===== src/rtl/csa_add_scheduler.sv =====
// csa_add_scheduler: time-shares one external 8-bit adder between two requesters.
// Operands are walked through the adder LSB-byte first with the carry chained in a
// register; arbitration is round-robin with one operation in flight at a time.
module csa_add_scheduler #(
  parameter int unsigned NBYTES = 4
) (
  input  logic                  clk,
  input  logic                  rst,
  input  logic                  req0,
  input  logic [8*NBYTES-1:0]   a0,
  input  logic [8*NBYTES-1:0]   b0,
  input  logic                  sub0,
  input  logic                  req1,
  input  logic [8*NBYTES-1:0]   a1,
  input  logic [8*NBYTES-1:0]   b1,
  input  logic                  sub1,
  output logic                  done0,
  output logic                  done1,
  output logic [8*NBYTES-1:0]   result,
  output logic                  cout_out,
  output logic                  ovf,
  output logic                  busy,
  output logic [7:0]            add_x,
  output logic [7:0]            add_y,
  output logic                  add_cin,
  input  logic [7:0]            add_sum,
  input  logic                  add_cout
);

  localparam int unsigned IW = $clog2(NBYTES);
  localparam logic [IW-1:0] LastIdx = IW'(NBYTES - 1);

  typedef enum logic [1:0] {StIdle, StRun, StDone} state_e;

  state_e                   state_q;
  logic [NBYTES-1:0][7:0]   a_q;
  logic [NBYTES-1:0][7:0]   b_q;       // already inverted for subtraction
  logic [NBYTES-1:0][7:0]   result_q;
  logic [IW-1:0]            idx_q;
  logic                     sub_q;
  logic                     carry_q;
  logic                     grant_q;   // requester currently being served
  logic                     last_grant_q;
  logic                     cout_q;
  logic                     ovf_q;
  logic                     done0_q;
  logic                     done1_q;

  logic                     gnt_sel;

  // Pick a requester: the sole asker, or on a tie the one not served last.
  always_comb begin
    gnt_sel = 1'b0;
    if (req0 && req1) begin
      gnt_sel = ~last_grant_q;
    end else begin
      gnt_sel = req1;
    end
  end

  // Present the current byte pair to the adder; idle outside RUN.
  always_comb begin
    add_x   = '0;
    add_y   = '0;
    add_cin = 1'b0;
    if (state_q == StRun) begin
      add_x   = a_q[idx_q];
      add_y   = b_q[idx_q];
      add_cin = (idx_q == '0) ? sub_q : carry_q;
    end
  end

  // Sequencer FSM with registered results and done pulses.
  always_ff @(posedge clk) begin
    if (rst) begin
      state_q      <= StIdle;
      a_q          <= '0;
      b_q          <= '0;
      result_q     <= '0;
      idx_q        <= '0;
      sub_q        <= 1'b0;
      carry_q      <= 1'b0;
      grant_q      <= 1'b0;
      last_grant_q <= 1'b1;
      cout_q       <= 1'b0;
      ovf_q        <= 1'b0;
      done0_q      <= 1'b0;
      done1_q      <= 1'b0;
    end else begin
      done0_q <= 1'b0;
      done1_q <= 1'b0;
      unique case (state_q)
        StIdle: begin
          if (req0 || req1) begin
            grant_q <= gnt_sel;
            if (gnt_sel) begin
              a_q   <= a1;
              b_q   <= sub1 ? ~b1 : b1;
              sub_q <= sub1;
            end else begin
              a_q   <= a0;
              b_q   <= sub0 ? ~b0 : b0;
              sub_q <= sub0;
            end
            idx_q   <= '0;
            state_q <= StRun;
          end
        end
        StRun: begin
          result_q[idx_q] <= add_sum;
          carry_q         <= add_cout;
          idx_q           <= idx_q + 1'b1;
          if (idx_q == LastIdx) begin
            cout_q  <= add_cout;
            ovf_q   <= (a_q[NBYTES-1][7] == b_q[NBYTES-1][7]) &&
                       (add_sum[7] != a_q[NBYTES-1][7]);
            done0_q <= ~grant_q;
            done1_q <= grant_q;
            state_q <= StDone;
          end
        end
        StDone: begin
          last_grant_q <= grant_q;
          state_q      <= StIdle;
        end
        default: state_q <= StIdle;
      endcase
    end
  end

  assign result   = result_q;
  assign cout_out = cout_q;
  assign ovf      = ovf_q;
  assign done0    = done0_q;
  assign done1    = done1_q;
  assign busy     = (state_q != StIdle);

endmodule


===== config.mk =====
export PLATFORM = ihp-sg13g2
export DESIGN_NAME = csa_add_scheduler
export DESIGN_NICKNAME = d
export VERILOG_FILES = /design/src/rtl/csa_add_scheduler.sv
export SDC_FILE = /design/constraint.sdc
export NUM_CORES = 1
export LEC_CHECK = 0
export ABC_CLOCK_PERIOD_IN_PS = 1900
export BUFFER_PORTS_ARGS = -buffer_cell sg13g2_buf_1
export CORE_ASPECT_RATIO = 2
export CORE_UTILIZATION = 53
export CTS_CLUSTER_SIZE = 6
export DETAILED_ROUTE_END_ITERATION = 10
export PLACE_DENSITY = 0.81
export SYNTH_ARGS = -nofsm -noshare
export SYNTH_HDL_FRONTEND = slang
export SYNTH_SLANG_ARGS = --single-unit

===== constraint.sdc =====
create_clock -name clk -period 1.9 [get_ports clk]
set_clock_uncertainty 0.05 [all_clocks]
set_input_delay 0.19 -clock clk [delete_from_list [all_inputs] [get_ports clk]]
set_output_delay 0.19 -clock clk [all_outputs]
set_load 0.03 [all_outputs]

===== ihp-sg13g2_excerpts/config.mk =====
# From ihp-sg13g2/config.mk (excerpt)
# The design's config.mk overrides what is set with ?=.
export DONT_USE_CELLS += \
sg13g2_lgcp_1 \
sg13g2_sighold \
sg13g2_slgcp_1 \
sg13g2_dfrbp_2
export MIN_ROUTING_LAYER    ?= Metal2
export MAX_ROUTING_LAYER    ?= Metal5

===== ihp-sg13g2_excerpts/tech.lef =====
# From ihp-sg13g2/lef/sg13g2_tech.lef (excerpt)
LAYER Metal2
  TYPE ROUTING ;
  DIRECTION VERTICAL ;
  PITCH 0.48 ;
  WIDTH 0.20 ;
END Metal2
LAYER Metal3
  TYPE ROUTING ;
  DIRECTION HORIZONTAL ;
  PITCH 0.42 ;
  WIDTH 0.20 ;
END Metal3
LAYER Metal4
  TYPE ROUTING ;
  DIRECTION VERTICAL ;
  PITCH 0.48 ;
  WIDTH 0.20 ;
END Metal4
LAYER Metal5
  TYPE ROUTING ;
  DIRECTION HORIZONTAL ;
  PITCH 0.42 ;
  WIDTH 0.20 ;
END Metal5
# From ihp-sg13g2/lef/sg13g2_stdcell.lef (excerpt)
SITE CoreSite
  CLASS CORE ;
  SIZE 0.48 BY 3.78 ;
END CoreSite

===== ihp-sg13g2_excerpts/setRC.tcl =====
# From ihp-sg13g2/setRC.tcl (excerpt)
# Resistance in kohm and capacitance in pF, per um of wire. Final timing uses extracted values instead.
set_layer_rc -layer Metal2 -resistance 2.53519E-03 -capacitance 1.69121E-04
set_layer_rc -layer Metal3 -resistance 1.54329E-03 -capacitance 1.82832E-04
set_layer_rc -layer Metal4 -resistance 6.31424E-04 -capacitance 1.66454E-04
set_layer_rc -layer Metal5 -resistance 6.84051E-04 -capacitance 8.57431E-05
set_wire_rc -signal -resistance 2.07259E-03 -capacitance 1.73072E-04
set_wire_rc -clock -resistance 2.48603E-03 -capacitance 1.44812E-04

===== ihp-sg13g2_excerpts/cells.lib =====
/* An excerpt, not the whole library; the values are those that the flow read. Cells: for some kinds
   of gate, the type with the most total area after synthesis of the first run. Some cells of the
   worst setup path after synthesis of the first run are included. Delay tables are given for some
   arcs of that path. Everything else is left out. */
/* ihp-sg13g2/lib/sg13g2_stdcell_typ_1p20V_25C.lib */
library (sg13g2_stdcell_typ_1p20V_25C) {
  delay_model : table_lookup;
  capacitive_load_unit (1,pf);
  leakage_power_unit : "1pW";
  time_unit : "1ns";
  voltage_unit : "1V";
  nom_temperature : 25;
  nom_voltage : 1.2;
  operating_conditions (sg13g2_stdcell_typ_1p20V_25C) {
    process : 1;
    temperature : 25;
    voltage : 1.2;
  }
  lu_table_template (TIMING_DELAY_7x7ds1) {
    variable_1 : input_net_transition;
    variable_2 : total_output_net_capacitance;
  }
  cell (sg13g2_a21oi_1) {
    area : 9.072;
    cell_leakage_power : 114.477;
    pin (Y) {
      direction : "output";
      function : "!((A1*A2)+B1)";
    }
    pin (A1) {
      direction : "input";
      capacitance : 0.00301392;
    }
    pin (A2) {
      direction : "input";
      capacitance : 0.00304949;
    }
    pin (B1) {
      direction : "input";
      capacitance : 0.00287829;
    }
  }
  cell (sg13g2_and2_1) {
    area : 9.072;
    pin (X) {
      direction : "output";
      function : "(A*B)";
      timing () {
        related_pin : "B";
        timing_sense : positive_unate;
        timing_type : combinational;
        cell_fall (TIMING_DELAY_7x7ds1) {
          index_1 ("0.0186, 0.0966, 0.174, 0.3294, 0.6408, 1.263, 2.5074");
          index_2 ("0.001, 0.0234, 0.039, 0.0648, 0.108, 0.18, 0.3");
          values ( \
            "0.0614448, 0.117965, 0.153018, 0.210706, 0.306659, 0.466508, 0.732921", \
            "0.0973659, 0.155017, 0.190214, 0.247848, 0.344, 0.503835, 0.770086", \
            "0.120862, 0.179861, 0.215178, 0.272913, 0.36892, 0.528953, 0.795142", \
            "0.154212, 0.216689, 0.252002, 0.309939, 0.406068, 0.566132, 0.832455", \
            "0.199945, 0.269128, 0.304506, 0.362277, 0.458214, 0.618285, 0.88465", \
            "0.256306, 0.336777, 0.373573, 0.431159, 0.526749, 0.68673, 0.952606", \
            "0.325908, 0.424188, 0.463893, 0.524454, 0.62005, 0.77953, 1.04597" \
          );
        }
      }
    }
    pin (A) {
      direction : "input";
      capacitance : 0.00254256;
    }
    pin (B) {
      direction : "input";
      capacitance : 0.00253612;
    }
  }
  cell (sg13g2_dfrbpq_1) {
    area : 48.9888;
    cell_leakage_power : 510.516;
    pin (Q) {
      direction : "output";
      function : "IQ";
      timing () {
        related_pin : "CLK";
        timing_sense : non_unate;
        timing_type : rising_edge;
        cell_rise (TIMING_DELAY_7x7ds1) {
          index_1 ("0.0186, 0.0966, 0.174, 0.3294, 0.6408, 1.263, 2.5074");
          index_2 ("0.001, 0.0234, 0.039, 0.0648, 0.108, 0.18, 0.3");
          values ( \
            "0.156312, 0.221556, 0.264872, 0.336742, 0.456284, 0.655461, 0.98727", \
            "0.193883, 0.259702, 0.303134, 0.374646, 0.494267, 0.693571, 1.02603", \
            "0.219552, 0.28525, 0.328671, 0.400172, 0.519756, 0.718981, 1.05283", \
            "0.258003, 0.323679, 0.367198, 0.438686, 0.558207, 0.75734, 1.0894", \
            "0.313349, 0.378983, 0.422406, 0.494019, 0.613563, 0.812697, 1.14462", \
            "0.389671, 0.455303, 0.498808, 0.570266, 0.689911, 0.889149, 1.22102", \
            "0.492522, 0.55849, 0.601935, 0.673454, 0.793027, 0.992345, 1.32417" \
          );
        }
      }
    }
    pin (CLK) {
      direction : "input";
      capacitance : 0.00276968;
    }
    pin (D) {
      direction : "input";
      capacitance : 0.00141962;
    }
    pin (RESET_B) {
      direction : "input";
      capacitance : 0.00508666;
    }
    ff (IQ,IQN) {
      clear : "RESET_B'";
      clocked_on : "CLK";
      next_state : "D";
    }
  }
  cell (sg13g2_xnor2_1) {
    area : 14.5152;
    cell_leakage_power : 194.767;
    pin (Y) {
      direction : "output";
      function : "!(A^B)";
    }
    pin (A) {
      direction : "input";
      capacitance : 0.00562179;
    }
    pin (B) {
      direction : "input";
      capacitance : 0.00508831;
    }
  }
}

# == Word level (Yosys, flattened, before mapping) ==
# Index checks and enable logic that the tools add are counted.
# classes
n_addsub,1
n_mul,0
div,0
magnitude_cmp,2
eq_ne,7
shifts,0
mux,22
n_bitwise,6
n_reduce_logical,13
# ops
cell,count
2-to-1 mux 32 bit,4
inverter 32 bit,2
2-to-1 mux 8 bit,5
binary-select mux 8 bit (select 2 bit),2
bitwise mux 32 bit,1
demux 8 bit (select 2 bit),1
case mux 2 bit (2 select lines),2
AND reduction 2 bit,4
2-to-1 mux 2 bit,3
== test 2 bit (second input constant),2
zero test 2 bit,2
2-to-1 mux 1 bit,4
inverter 1 bit,4
nonzero test 2 bit,2
logical AND 1 bit,3
< comparator 2 x 3 -> 1 bit (second input constant),1
OR reduction 3 bit,1
adder 2 x 1 -> 2 bit (second input constant),1
== test 2 x 1 -> 1 bit (second input constant),1
greater-or-equal comparator 2 x 1 -> 1 bit (second input constant),1
inequality test 2 x 1 -> 1 bit (second input constant),1
inequality test 2 bit (second input constant),1
== test 1 bit,1
logical OR 1 bit,1
inequality test 1 bit,1
# totals
regBits,108
latch_bits,0
ramBits,0
romBits,0
in_bits,143
out_inout_bits,54
wordCells,73
mem_count,0

# == Logic depth before layout (Yosys ltp) ==
# Gate-level depths: netlist of the first run.
# depth
depth_word,5
mapped_depth,8

# == Worst setup path after synthesis of the first run ==
# No wires, ideal clock.
# synth_path
kind,register to output
from,reg idx_q[0]
to,out add_x[0]
arrival_time_ns,0.896
path_slack_ns,0.764
stages_incl_launch_ff,5
n_path_buf,2
cell_sequence,dfrbpq_1 > buf_2 > buf_2 > mux4_1 > and2_1
# synth_via
elab_chain_len,3
# synth_rtl
element,line_no,source
from (decl),39,logic [IW-1:0] idx_q;
from (signal assigned),112,idx_q <= idx_q + 1'b1;
binary-select mux 8 bit (select 2 bit),67,add_x = a_q[idx_q];
2-to-1 mux 8 bit (not written as such),67,
2-to-1 mux 8 bit,66,if (state_q == StRun) begin
to (decl),23,"output logic [7:0] add_x,"
# No other way between the ends. The select of a mux whose other input is x is not followed.

# == Worst setup path after layout of the first run ==
# layout_path
from,reg idx_q[0]
to,out add_x[4]
# Same word-level chain as after synthesis.

# == Use of the excerpt's cells after synthesis of the first run ==
# synth_cell_usage
cell_type,count,total_area_um2
dfrbpq_1,108,5290.8
a21oi_1,105,952.6
xnor2_1,64,929.0
and2_1,17,154.2
types not in the excerpt (22),357,4013.5
total,651,11340.0

# == Cell delays on the worst setup path before layout of the first run ==
# No wires, ideal clock.
# synth_launch
kind,register to output
launch_clock_arrival_ns,0.0000
# synth_path_arcs
cell_type,pins,edge_in_out,input_slew_ns,fanout,load_cap_pF,arc_delay_ns,t_out_ns
dfrbpq_1,CLK -> Q,rise -> rise,0.0000,1,0.0027,0.1522,0.1522
buf_2,A -> X,rise -> rise,0.0235,9,0.0302,0.1031,0.2553
buf_2,A -> X,rise -> rise,0.0718,10,0.0983,0.2245,0.4798
mux4_1,S0 -> X,rise -> fall,0.2082,1,0.0025,0.2732,0.7530
and2_1,B -> X,fall -> fall,0.0397,1,0.0300,0.1428,0.8958
# synth_path_end
arrival_time_ns,0.8958
t_required_ns,1.6600
path_slack_ns,0.7642

==> results of run 1 <==
## layout by cell type, fill, tap and decap left out
cell      count
dfrbpq_1    108
nor3_1        5
mux2_1       33
or2_1         3
inv_1         8
nor2b_1       2
nand2b_1      5
buf_1       276
nor2_2        3
or3_1         1
buf_2         2
nand2_1      74
a21oi_1     105
and2_1       17
o21ai_1      69
mux4_1       16
nand2_2       1
buf_16       16
xnor2_1      64
tiehi       108
nand3_1      33
nor3_2        2
and3_1       34
buf_8         1
nor2_1        4
nand3b_1      2
## where the power goes
| part | internal (uW) | total [uW] | switching [uW] |
|---|---|---|---|
| combinational | 311 | 691 | 380 |
| clock | 1270 | 1910 | 644 |
| sequential | 3270 | 3350 | 71.2 |
| total | 4850 | 5950 | 1100 |
## cell families (layout without fill, tap and decap cells)
family | Yosys count | in the layout | synth area share (%)
multiplexers | 49 | 49 | 10.7
AO/OA/AOI/OAI | 174 | 174 | 13.9
buffers and inverters | 69 | 303 | 5.50
flip-flops | 108 | 108 | 46.7
XOR/XNOR | 64 | 64 | 8.19
AND/OR/NAND/NOR | 186 | 186 | 15.0
other | 1 | 108 | 0.0640
## stage by stage
| stage | instances | util [%] | hold WS, ns | setup slack, ns |
|---|---|---|---|---|
| global route | 992 | 68.2 | 0.0466 | 0.199 |
| finish | 992 | 68.2 | 0.0421 | 0.298 |
| global placement | 971 | 64.6 | 0.226 | 0.553 |
| floorplan | 758 | - | 0.212 | 0.764 |
| CTS | 992 | 68.2 | 0.0315 | 0.263 |
| detailed placement | 971 | 64.6 | 0.233 | 0.505 |
## worst max-delay path, delay by kind of cell (launching register included)
family	cells	cell delay, ns
buffers and inverters	2	0.39
DFF	1	0.28
muxes	1	0.30
and+or+nand+nor	1	0.09
## how the worst max path moves through the flow
stage                        start       end  slack [ns]  depth (start not counted)
final                     idx_q[0]  add_x[4]        0.30                          4
after global routing      idx_q[0]  add_x[4]        0.20                          4
after CTS                 idx_q[0]  add_x[4]        0.26                          4
after detailed placement      req1   a_q[12]        0.51                          6
after global placement        req1   a_q[12]        0.55                          6
after floorplan           idx_q[0]  add_x[0]        0.76                          4
## routing by layer
layer / vias to the layer above / GRT usage, % / wire length (um) / part of all wire, %
Metal2: 2504 / 29.4 / 14200 / 55
Metal5: - / 0 / 0 / 0
Metal4: 0 / 0.490 / 1110 / 4.3
Metal3: 127 / 14.5 / 10500 / 41
Metal1: 2942 / - / - / -
## layout make-up
type,count,area (um^2)
clock inverters,4,21.8
repair buffers,278,2020
inverters,4,21.8
tie cells,108,784
multi-input cells,473,5420
fillers,1009,6660
flip-flops and latches,108,5290
clock buffers,17,749
## state kept, by name, indices dropped and copies added, names as in the netlist
signal        flops
a_q              32
b_q              32
result           32
idx_q             2
state_q           2
carry_q           1
cout_out          1
done0             1
done1             1
grant_q           1
last_grant_q      1
ovf               1
sub_q             1
==> flow_summary.yaml, run 1 <==
sta:
  fin_crit_ns: 1.60
  drv_fanout: 1
  tightest_slew_ns: 0.340
  setup_violations: 0
  setup_tns_ns: 0
  slew_viol_final: 0
  hold_viol: 0
  max_freq_mhz: 624
  rsz0062_at_grt: "false"
  max_slew_margin_pct: 86.4
  timing.final.crit_share_pct: 84.3
status:
  outcome: "finished with violations"
  failed_checks: "fanout limit"
clocking:
  cts_buffers: 17
  path_clk_slew_ns: 0.03
  clock_latency_ns: 0.30
  cts_resized: 0
  cts_max_level: 4
  clock_sinks: 108
  ctsHoldBuffers: 0
  clk_path_buf_depth: 2
  cts_tree: "built"
  cts_setup_buffers: 0
  cts_root_buffer: "buf_8"
die:
  die-area_um2: 33500
  die_height_um: 242
  io_pins: 197
  fp.dieW_um: 138
  start_util_pct: 54.1
  num_tap_cells: 0
  coreArea_um2: 21000
  rows: 54
final_layout:
  insertedDiodeCount: 0
  syn_to_final_growth_pct: 26.2
  nNetsFinal: 1133
  drive_gt1_share_pct: 2.52
  final_area_um2: 14300
hold_path:
  min_path_type: "input pin to register"
  worst_hold_startpoint: "add_cout"
  min_path_cells: 3
  hold_end: "cout_out"
setup_path:
  cp_data_arrival_time_ns: 1.36
  slowest_delay_ns: 0.30
  reg2reg_slack_ns: 0.53
  endpoint_kind: "output pin"
  critPathKind: "register to output pin"
  required_ns: 1.66
  crit_fanout: 8
  r2r_cells: 7
  worstReg2RegStart: "state_q[1]"
  worst_path_max_delay_cell: "mux4_1"
  path_cells: "buf_2 -> mux4_1 -> and2_1 -> buf_1"
  startpoint_type: "register"
  worstReg2RegEnd: "b_q[28]"
detailed_routing:
  dr.pass1.iters: 4
  drt-initial-drc-count: 476
  drc_errors: 0
  vias: 5573
  wl_per_cell_um: 26.0
  wirelength_mm: 25.8
  antenna_left: 0
  vias_per_cell: 5.62
placed_design:
  gp_congestion: 0.600
  io_buffers: 196
  placed_cell_area_um2: 13500
  dpl.hpwl_mm: 21.5
synthesis:
  ys_seq_elements: 108
  synth_flop_cell: "dfrbpq_1"
  post-synth-top-count-cell: "dfrbpq_1"
  avgSynthCellArea_um2: 17.4
  synth_area_leaders: "dfrbpq_1, a21oi_1, xnor2_1"
  synth_cell_types: 26
  synth_top_area_share_pct: 46.7
  synth_seq_area_share_pct: 46.7
  synth_area_leader_cell: "dfrbpq_1"
  syn-cell-area_um2: 11300
  netlist_instances: 651
  synth_common_cells: "dfrbpq_1, a21oi_1, nand2_1"
  yosysWarnings: 1
power_and_ir_drop:
  power_uw: 5950
  ir_drop_mv: 8.09
  power_density_nw_per_um2: 416
  p_leak_uw: 0.494
flow_run:
  drv_cap: 0
global_route:
  antenna_found_initial: 0
  grt_pass1_wl_mm: 39.3
  first_global_vias: 5547
  grt_usage_pct: 10.6
  grt_overflow: 0
  grt_max_degree: 17
No activity file was read; power rests on OpenSTA's default activity.
==> run 2, diff against run 1 <==
==> config.mk (replaced) <==
export PLATFORM = ihp-sg13g2
export DESIGN_NAME = csa_add_scheduler
export DESIGN_NICKNAME = d
export VERILOG_FILES = /design/src/rtl/csa_add_scheduler.sv
export SDC_FILE = /design/constraint.sdc
export NUM_CORES = 1
export LEC_CHECK = 0
export ABC_CLOCK_PERIOD_IN_PS = 1290
export BUFFER_PORTS_ARGS = -buffer_cell sg13g2_buf_1
export CORE_ASPECT_RATIO = 2
export CORE_UTILIZATION = 49
export CTS_CLUSTER_SIZE = 6
export DETAILED_ROUTE_END_ITERATION = 10
export PLACE_DENSITY = 0.79
export SYNTH_ARGS = -nofsm -noshare
export SYNTH_HDL_FRONTEND = slang
export SYNTH_SLANG_ARGS = --single-unit
==> constraint.sdc (replaced) <==
create_clock -name clk -period 1.29 [get_ports clk]
set_clock_uncertainty 0.05 [all_clocks]
set_input_delay 0.129 -clock clk [delete_from_list [all_inputs] [get_ports clk]]
set_output_delay 0.129 -clock clk [all_outputs]
set_load 0.03 [all_outputs]
==> run 2 against run 1 <==
  * Core utilization decreased by 1.4 points
  * Register-to-register slack lost 0.41 ns
  * The run still ends with fanout limit unresolved
  * Sequential cell count is the same
  * Non-clock buffer count up 46
  * First-iteration DRC count shrank 18%
  * Sequential share of layout area down 2.0 points
  * Critical path depth unchanged
  * Wire length rose by 5.0%
==> flow_summary.yaml, run 2 (synthesized netlist as in run 1, its figures left out) <==
status:
  outcome: "finished with violations"
  failed_checks: "fanout limit"
sta:
  fin_ws_ns: 0.0363
  rsz0062_at_grt: "true"
  max_slew_margin_pct: 90.0
  setup_violations: 0
  hold_viol: 0
  slew_viol_final: 0
  max_freq_mhz: 798
  timing.final.crit_share_pct: 97.2
  drv_fanout: 1
  fin_crit_ns: 1.25
  tightest_slew_ns: 0.251
final_layout:
  final_area_um2: 15100
  final_common_cell: "buf_1"
  insertedDiodeCount: 0
  syn_to_final_growth_pct: 33.5
  drive_gt1_share_pct: 8.00
  nNetsFinal: 1179
  final_cell_mix: "buf_1, tiehi, a21oi_1, dfrbpq_1, nand2_1"
placed_design:
  dp_slack_ns: 0.0787
  placed_cell_area_um2: 13900
  gp_congestion: 0.542
  dpl.hpwl_mm: 21.7
  io_buffers: 196
clocking:
  cts_max_level: 4
  clk_path_buf_depth: 2
  cts_root_buffer: "buf_8"
  cts_tree: "built"
  path_clk_slew_ns: 0.03
  clock_sinks: 108
  cts_buffers: 17
  clock_latency_ns: 0.29
global_route:
  antenna_found_initial: 0
  grt_usage_pct: 10.3
  grt_pass1_wl_mm: 41.1
  grt_overflow: 0
  grt_max_degree: 17
  first_global_vias: 5908
detailed_routing:
  vias_per_cell: 5.63
  wl_metal4_mm: 1.12
  wl_metal2_mm: 15.1
  dr.pass1.iters: 4
  vias: 5846
  drt-initial-drc-count: 391
  wl_per_cell_um: 26.1
  wirelength_mm: 27.1
  antenna_left: 0
  wl_metal3_mm: 10.8
  drc_errors: 0
setup_path:
  reg2reg_slack_ns: 0.12
  r2r_cells: 6
  cp_data_arrival_time_ns: 1.07
  crit_fanout: 5
  worstReg2RegStart: "last_grant_q"
  endpoint_kind: "output pin"
  critPathKind: "register to output pin"
  worstReg2RegEnd: "a_q[29]"
  startpoint_type: "register"
  required_ns: 1.11
hold_path:
  hold_end: "a_q[23]"
  min_path_cells: 3
  min_path_type: "input pin to register"
  worst_hold_startpoint: "a0[23]"
die:
  fp.dieW_um: 143
  rows: 56
  coreArea_um2: 22700
  num_tap_cells: 0
  io_pins: 197
  die-area_um2: 35700
  die_height_um: 250
  start_util_pct: 50.0
power_and_ir_drop:
  p_leak_uw: 0.562
  ir_drop_mv: 7.69
  power_uw: 8890
  power_density_nw_per_um2: 588
flow_run:
  drv_cap: 0
run 2: worst max-delay path, stage by stage, from the launching register on:
cell and delay, ns:
dfrbpq_2 0.22, buf_4 0.14, mux4_1 0.22, and2_1 0.09
buf_2 0.11
run 2: worst max path at each step:
| stage | startpoint | to | slack [ns] | depth (start not counted) |
|---|---|---|---|---|
| 2_1_floorplan | idx_q[0] | add_x[0] | 0.22 | 4 |
| 3_3_place_gp | req0 | a_q[27] | 0.1 | 7 |
| 3_5_place_dp | req0 | a_q[17] | 0.08 | 7 |
| 4_1_cts | idx_q[0] | add_x[5] | 0.007 | 4 |
| 5_1_grt | idx_q[0] | add_y[1] | -0.04 | 4 |
| 6_report | idx_q[0] | add_y[1] | 0.04 | 4 |
run 2: layout make-up:
cell class | instances | area (um^2)
tie | 108 | 784
clock buffer | 17 | 749
multi-input combinational | 473 | 5430
timing repair buffer | 324 | 2830
inverter | 4 | 21.8
fill | 1129 | 7520
sequential | 108 | 5300
clock inverter | 4 | 21.8
run 2: power by group:
group	internal [uW]	switching [uW]
logic	567	594
registers	4830	104
clock network	1860	937
total	7260	1630
run 2: metal layers:
layer | vias up | share of wire (%) | track usage [%]
Metal5 | - | 0.48 | 0
Metal4 | 17 | 4.1 | 0.470
Metal3 | 185 | 40 | 14.0
Metal2 | 2614 | 56 | 28.4
Metal1 | 3030 | - | -
run 2: timing repair:
action                                  in CTS  in global routing
pin swaps                                    0                  1
endpoints found under the hold margin       18                  0
setup buffers                                3                  4
hold buffers                                17                  0
resized for setup                           31                  5
endpoints found under the setup margin      16                 19
run 2: metrics by stage:
step           utilization, %  hold slack, ns  cells  setup TNS [ns]
5_1_grt                  66.8         0.00448   1038          -0.151
3_3_place_gp             61.4           0.227    993               0
6_report                 66.8          0.0132   1038               0
4_1_cts                  66.5       0.0000777   1034               0
2_1_floorplan               -           0.185    758               0
3_5_place_dp             61.4           0.231    993               0
==> run 3, diff against run 2 <==
==> config.mk (replaced) <==
export PLATFORM = ihp-sg13g2
export DESIGN_NAME = csa_add_scheduler
export DESIGN_NICKNAME = d
export VERILOG_FILES = /design/src/rtl/csa_add_scheduler.sv
export SDC_FILE = /design/constraint.sdc
export NUM_CORES = 1
export LEC_CHECK = 0
export ABC_CLOCK_PERIOD_IN_PS = 1200
export BUFFER_PORTS_ARGS = -buffer_cell sg13g2_buf_1
export CORE_ASPECT_RATIO = 2
export CORE_UTILIZATION = 53
export CTS_CLUSTER_SIZE = 6
export DETAILED_ROUTE_END_ITERATION = 10
export PLACE_DENSITY = 0.81
export REMOVE_ABC_BUFFERS = 1
export SYNTH_ARGS = -nofsm -noshare
export SYNTH_HDL_FRONTEND = slang
export SYNTH_SLANG_ARGS = --single-unit
==> constraint.sdc (replaced) <==
create_clock -name clk -period 1.2 [get_ports clk]
set_clock_uncertainty 0.05 [all_clocks]
set_input_delay 0.12 -clock clk [delete_from_list [all_inputs] [get_ports clk]]
set_output_delay 0.12 -clock clk [all_outputs]
set_load 0.03 [all_outputs]
==> run 3 against run 2 <==
  * The flow finishes with violations (fanout limit, setup timing)
  * Final cell count up 1.2%
  * Core utilization up 7.8 points
  * Critical endpoint is now add_y[7]
  * Critical path depth did not move
  * First-iteration DRC count rose by 16%
==> flow_summary.yaml, run 3 (synthesized netlist as in run 1, its figures left out) <==
sta:
  max_slew_margin_pct: 88.2
  tightest_slew_ns: 0.295
  setup_violations: 11
  max_freq_mhz: 804
  drv_fanout: 1
  timing.final.crit_share_pct: 104
  fin_crit_ns: 1.24
  slew_viol_final: 0
  fin_ws_ns: -0.0440
  hold_viol: 0
  rsz0062_at_grt: "true"
power_and_ir_drop:
  intPower_uw: 7880
  pwr-share-comb_pct: 14.1
  power_uw: 9640
  power_density_nw_per_um2: 617
  power_frac_seq_pct: 54.7
  ir_drop_mv: 9.34
  power_frac_clock_pct: 31.2
  switching_share_pct: 18.2
  switchingPower_uw: 1760
  p_leak_uw: 0.453
placed_design:
  io_buffers: 196
  placed_cells: 990
  gp_congestion: 0.595
  placed_cell_area_um2: 14000
  dp_slack_ns: -0.0352
  dpl.hpwl_mm: 22.0
setup_path:
  worstReg2RegStart: "state_q[0]"
  path_cells: "buf_8 -> mux4_1 -> and2_1 -> buf_4"
  endpoint_kind: "output pin"
  crit_end: "add_y[7]"
  critPathKind: "register to output pin"
  cp_data_arrival_time_ns: 1.07
  slowest_delay_ns: 0.24
  crit_fanout: 7
  reg2reg_slack_ns: 0.05
  crit_start: "idx_q[0]"
  r2r_cells: 8
  worstReg2RegEnd: "b_q[8]"
  worst_path_max_delay_cell: "mux4_1"
  startpoint_type: "register"
  required_ns: 1.03
detailed_routing:
  antenna_left: 0
  vias: 5973
  wl_per_cell_um: 26.3
  wirelength_mm: 27.6
  vias_per_cell: 5.69
  drt-initial-drc-count: 454
  drc_errors: 0
  dr.pass1.iters: 5
final_layout:
  syn_to_final_growth_pct: 37.9
  final_common_cell: "buf_1"
  final_area_um2: 15600
  insertedDiodeCount: 0
  layout.cells.non_filler: 1050
  fin_util_pct: 74.6
  nNetsFinal: 1191
  fill_cells: 895
  final_cell_mix: "buf_1, tiehi, a21oi_1, dfrbpq_1, nand2_1"
  drive_gt1_share_pct: 11.0
global_route:
  first_global_vias: 5839
  grt_pass1_wl_mm: 40.5
  grt_overflow: 0
  grt_max_degree: 17
  antenna_found_initial: 0
  grt_usage_pct: 10.9
die:
  io_pins: 197
  rows: 54
  start_util_pct: 54.1
  num_tap_cells: 0
  die_height_um: 242
  coreArea_um2: 21000
  die-area_um2: 33500
  fp.dieW_um: 138
clocking:
  clock_latency_ns: 0.30
  cts_max_level: 4
  path_clk_slew_ns: 0.03
  clock_sinks: 108
  cts_tree: "built"
  clk_path_buf_depth: 2
  cts_buffers: 17
  cts_root_buffer: "buf_8"
status:
  outcome: "finished with violations"
  failed_checks: "fanout limit, setup timing"
hold_path:
  min_path_type: "input pin to register"
flow_run:
  drv_cap: 0
run 3: changes by cell type in the layout (fill, tap and decap cells not counted), sizes merged:
cell / before / now
dlygate4sd3: 17 / 19
buf: 324 / 334
run 3: worst min-delay path by stage:
stage | endpoint | from | cells after the start
finish | a_q[6] | a0[6] | 3
global route | a_q[8] | a0[8] | 3
CTS | a_q[15] | a0[15] | 3
detailed placement | b_q[26] | b_q[26] | 2
global placement | b_q[8] | b_q[8] | 2
floorplan | carry_q | rst | 1
run 3: critical path: cells and delay by family (launching register included):
family,cells,cell delay (ns)
DFF,1,0.23
and+or+nand+nor,1,0.09
buffers and inverters,2,0.23
muxes,1,0.24
run 3: layer usage:
metal	up-vias	global-route usage, %	routed length (um)
Metal1	3045	-	-
Metal2	2686	30.2	15000
Metal5	-	0	31
Metal3	238	14.5	10700
Metal4	4	0.965	1890
run 3: per-stage QoR:
stage / setup TNS [ns] / hold WS, ns
finish: -0.326 / 0.000478
global route: -1.50 / -0.00533
CTS: -0.463 / 0.000585
detailed placement: -0.186 / 0.231
global placement: 0 / 0.225
floorplan: -78.26 / 0.123
run 3: cell type report:
class | count | area [um^2] | area share (%)
Timing Repair Buffer | 336 | 3310 | 21.2
Tie cell | 108 | 784 | 5.01
Clock buffer | 17 | 749 | 4.79
Sequential cell | 108 | 5300 | 33.9
Multi-Input combinational cell | 473 | 5440 | 34.8
Inverter | 4 | 25.4 | 0.162
Clock inverter | 4 | 21.8 | 0.139
run 3: what timing repair did:
item / 4_1_cts / 5_1_grt
setup endpoints to repair: 25 / 89
setup buffers: 9 / 11
pin swaps: 8 / 13
resized for setup: 66 / 29
endpoints found under the hold margin: 19 / 1
hold buffers: 18 / 1
run 3: power by group through the flow:
stage | clock [uW] | sequential [uW] | combinational [uW]
after global routing | 3150 | 5290 | 1470
final | 3000 | 5280 | 1360
after floorplan | 0 | 5330 | 660
after global placement | 0 | 5310 | 1160
after CTS | 3030 | 5280 | 1300
after detailed placement | 0 | 5320 | 1180
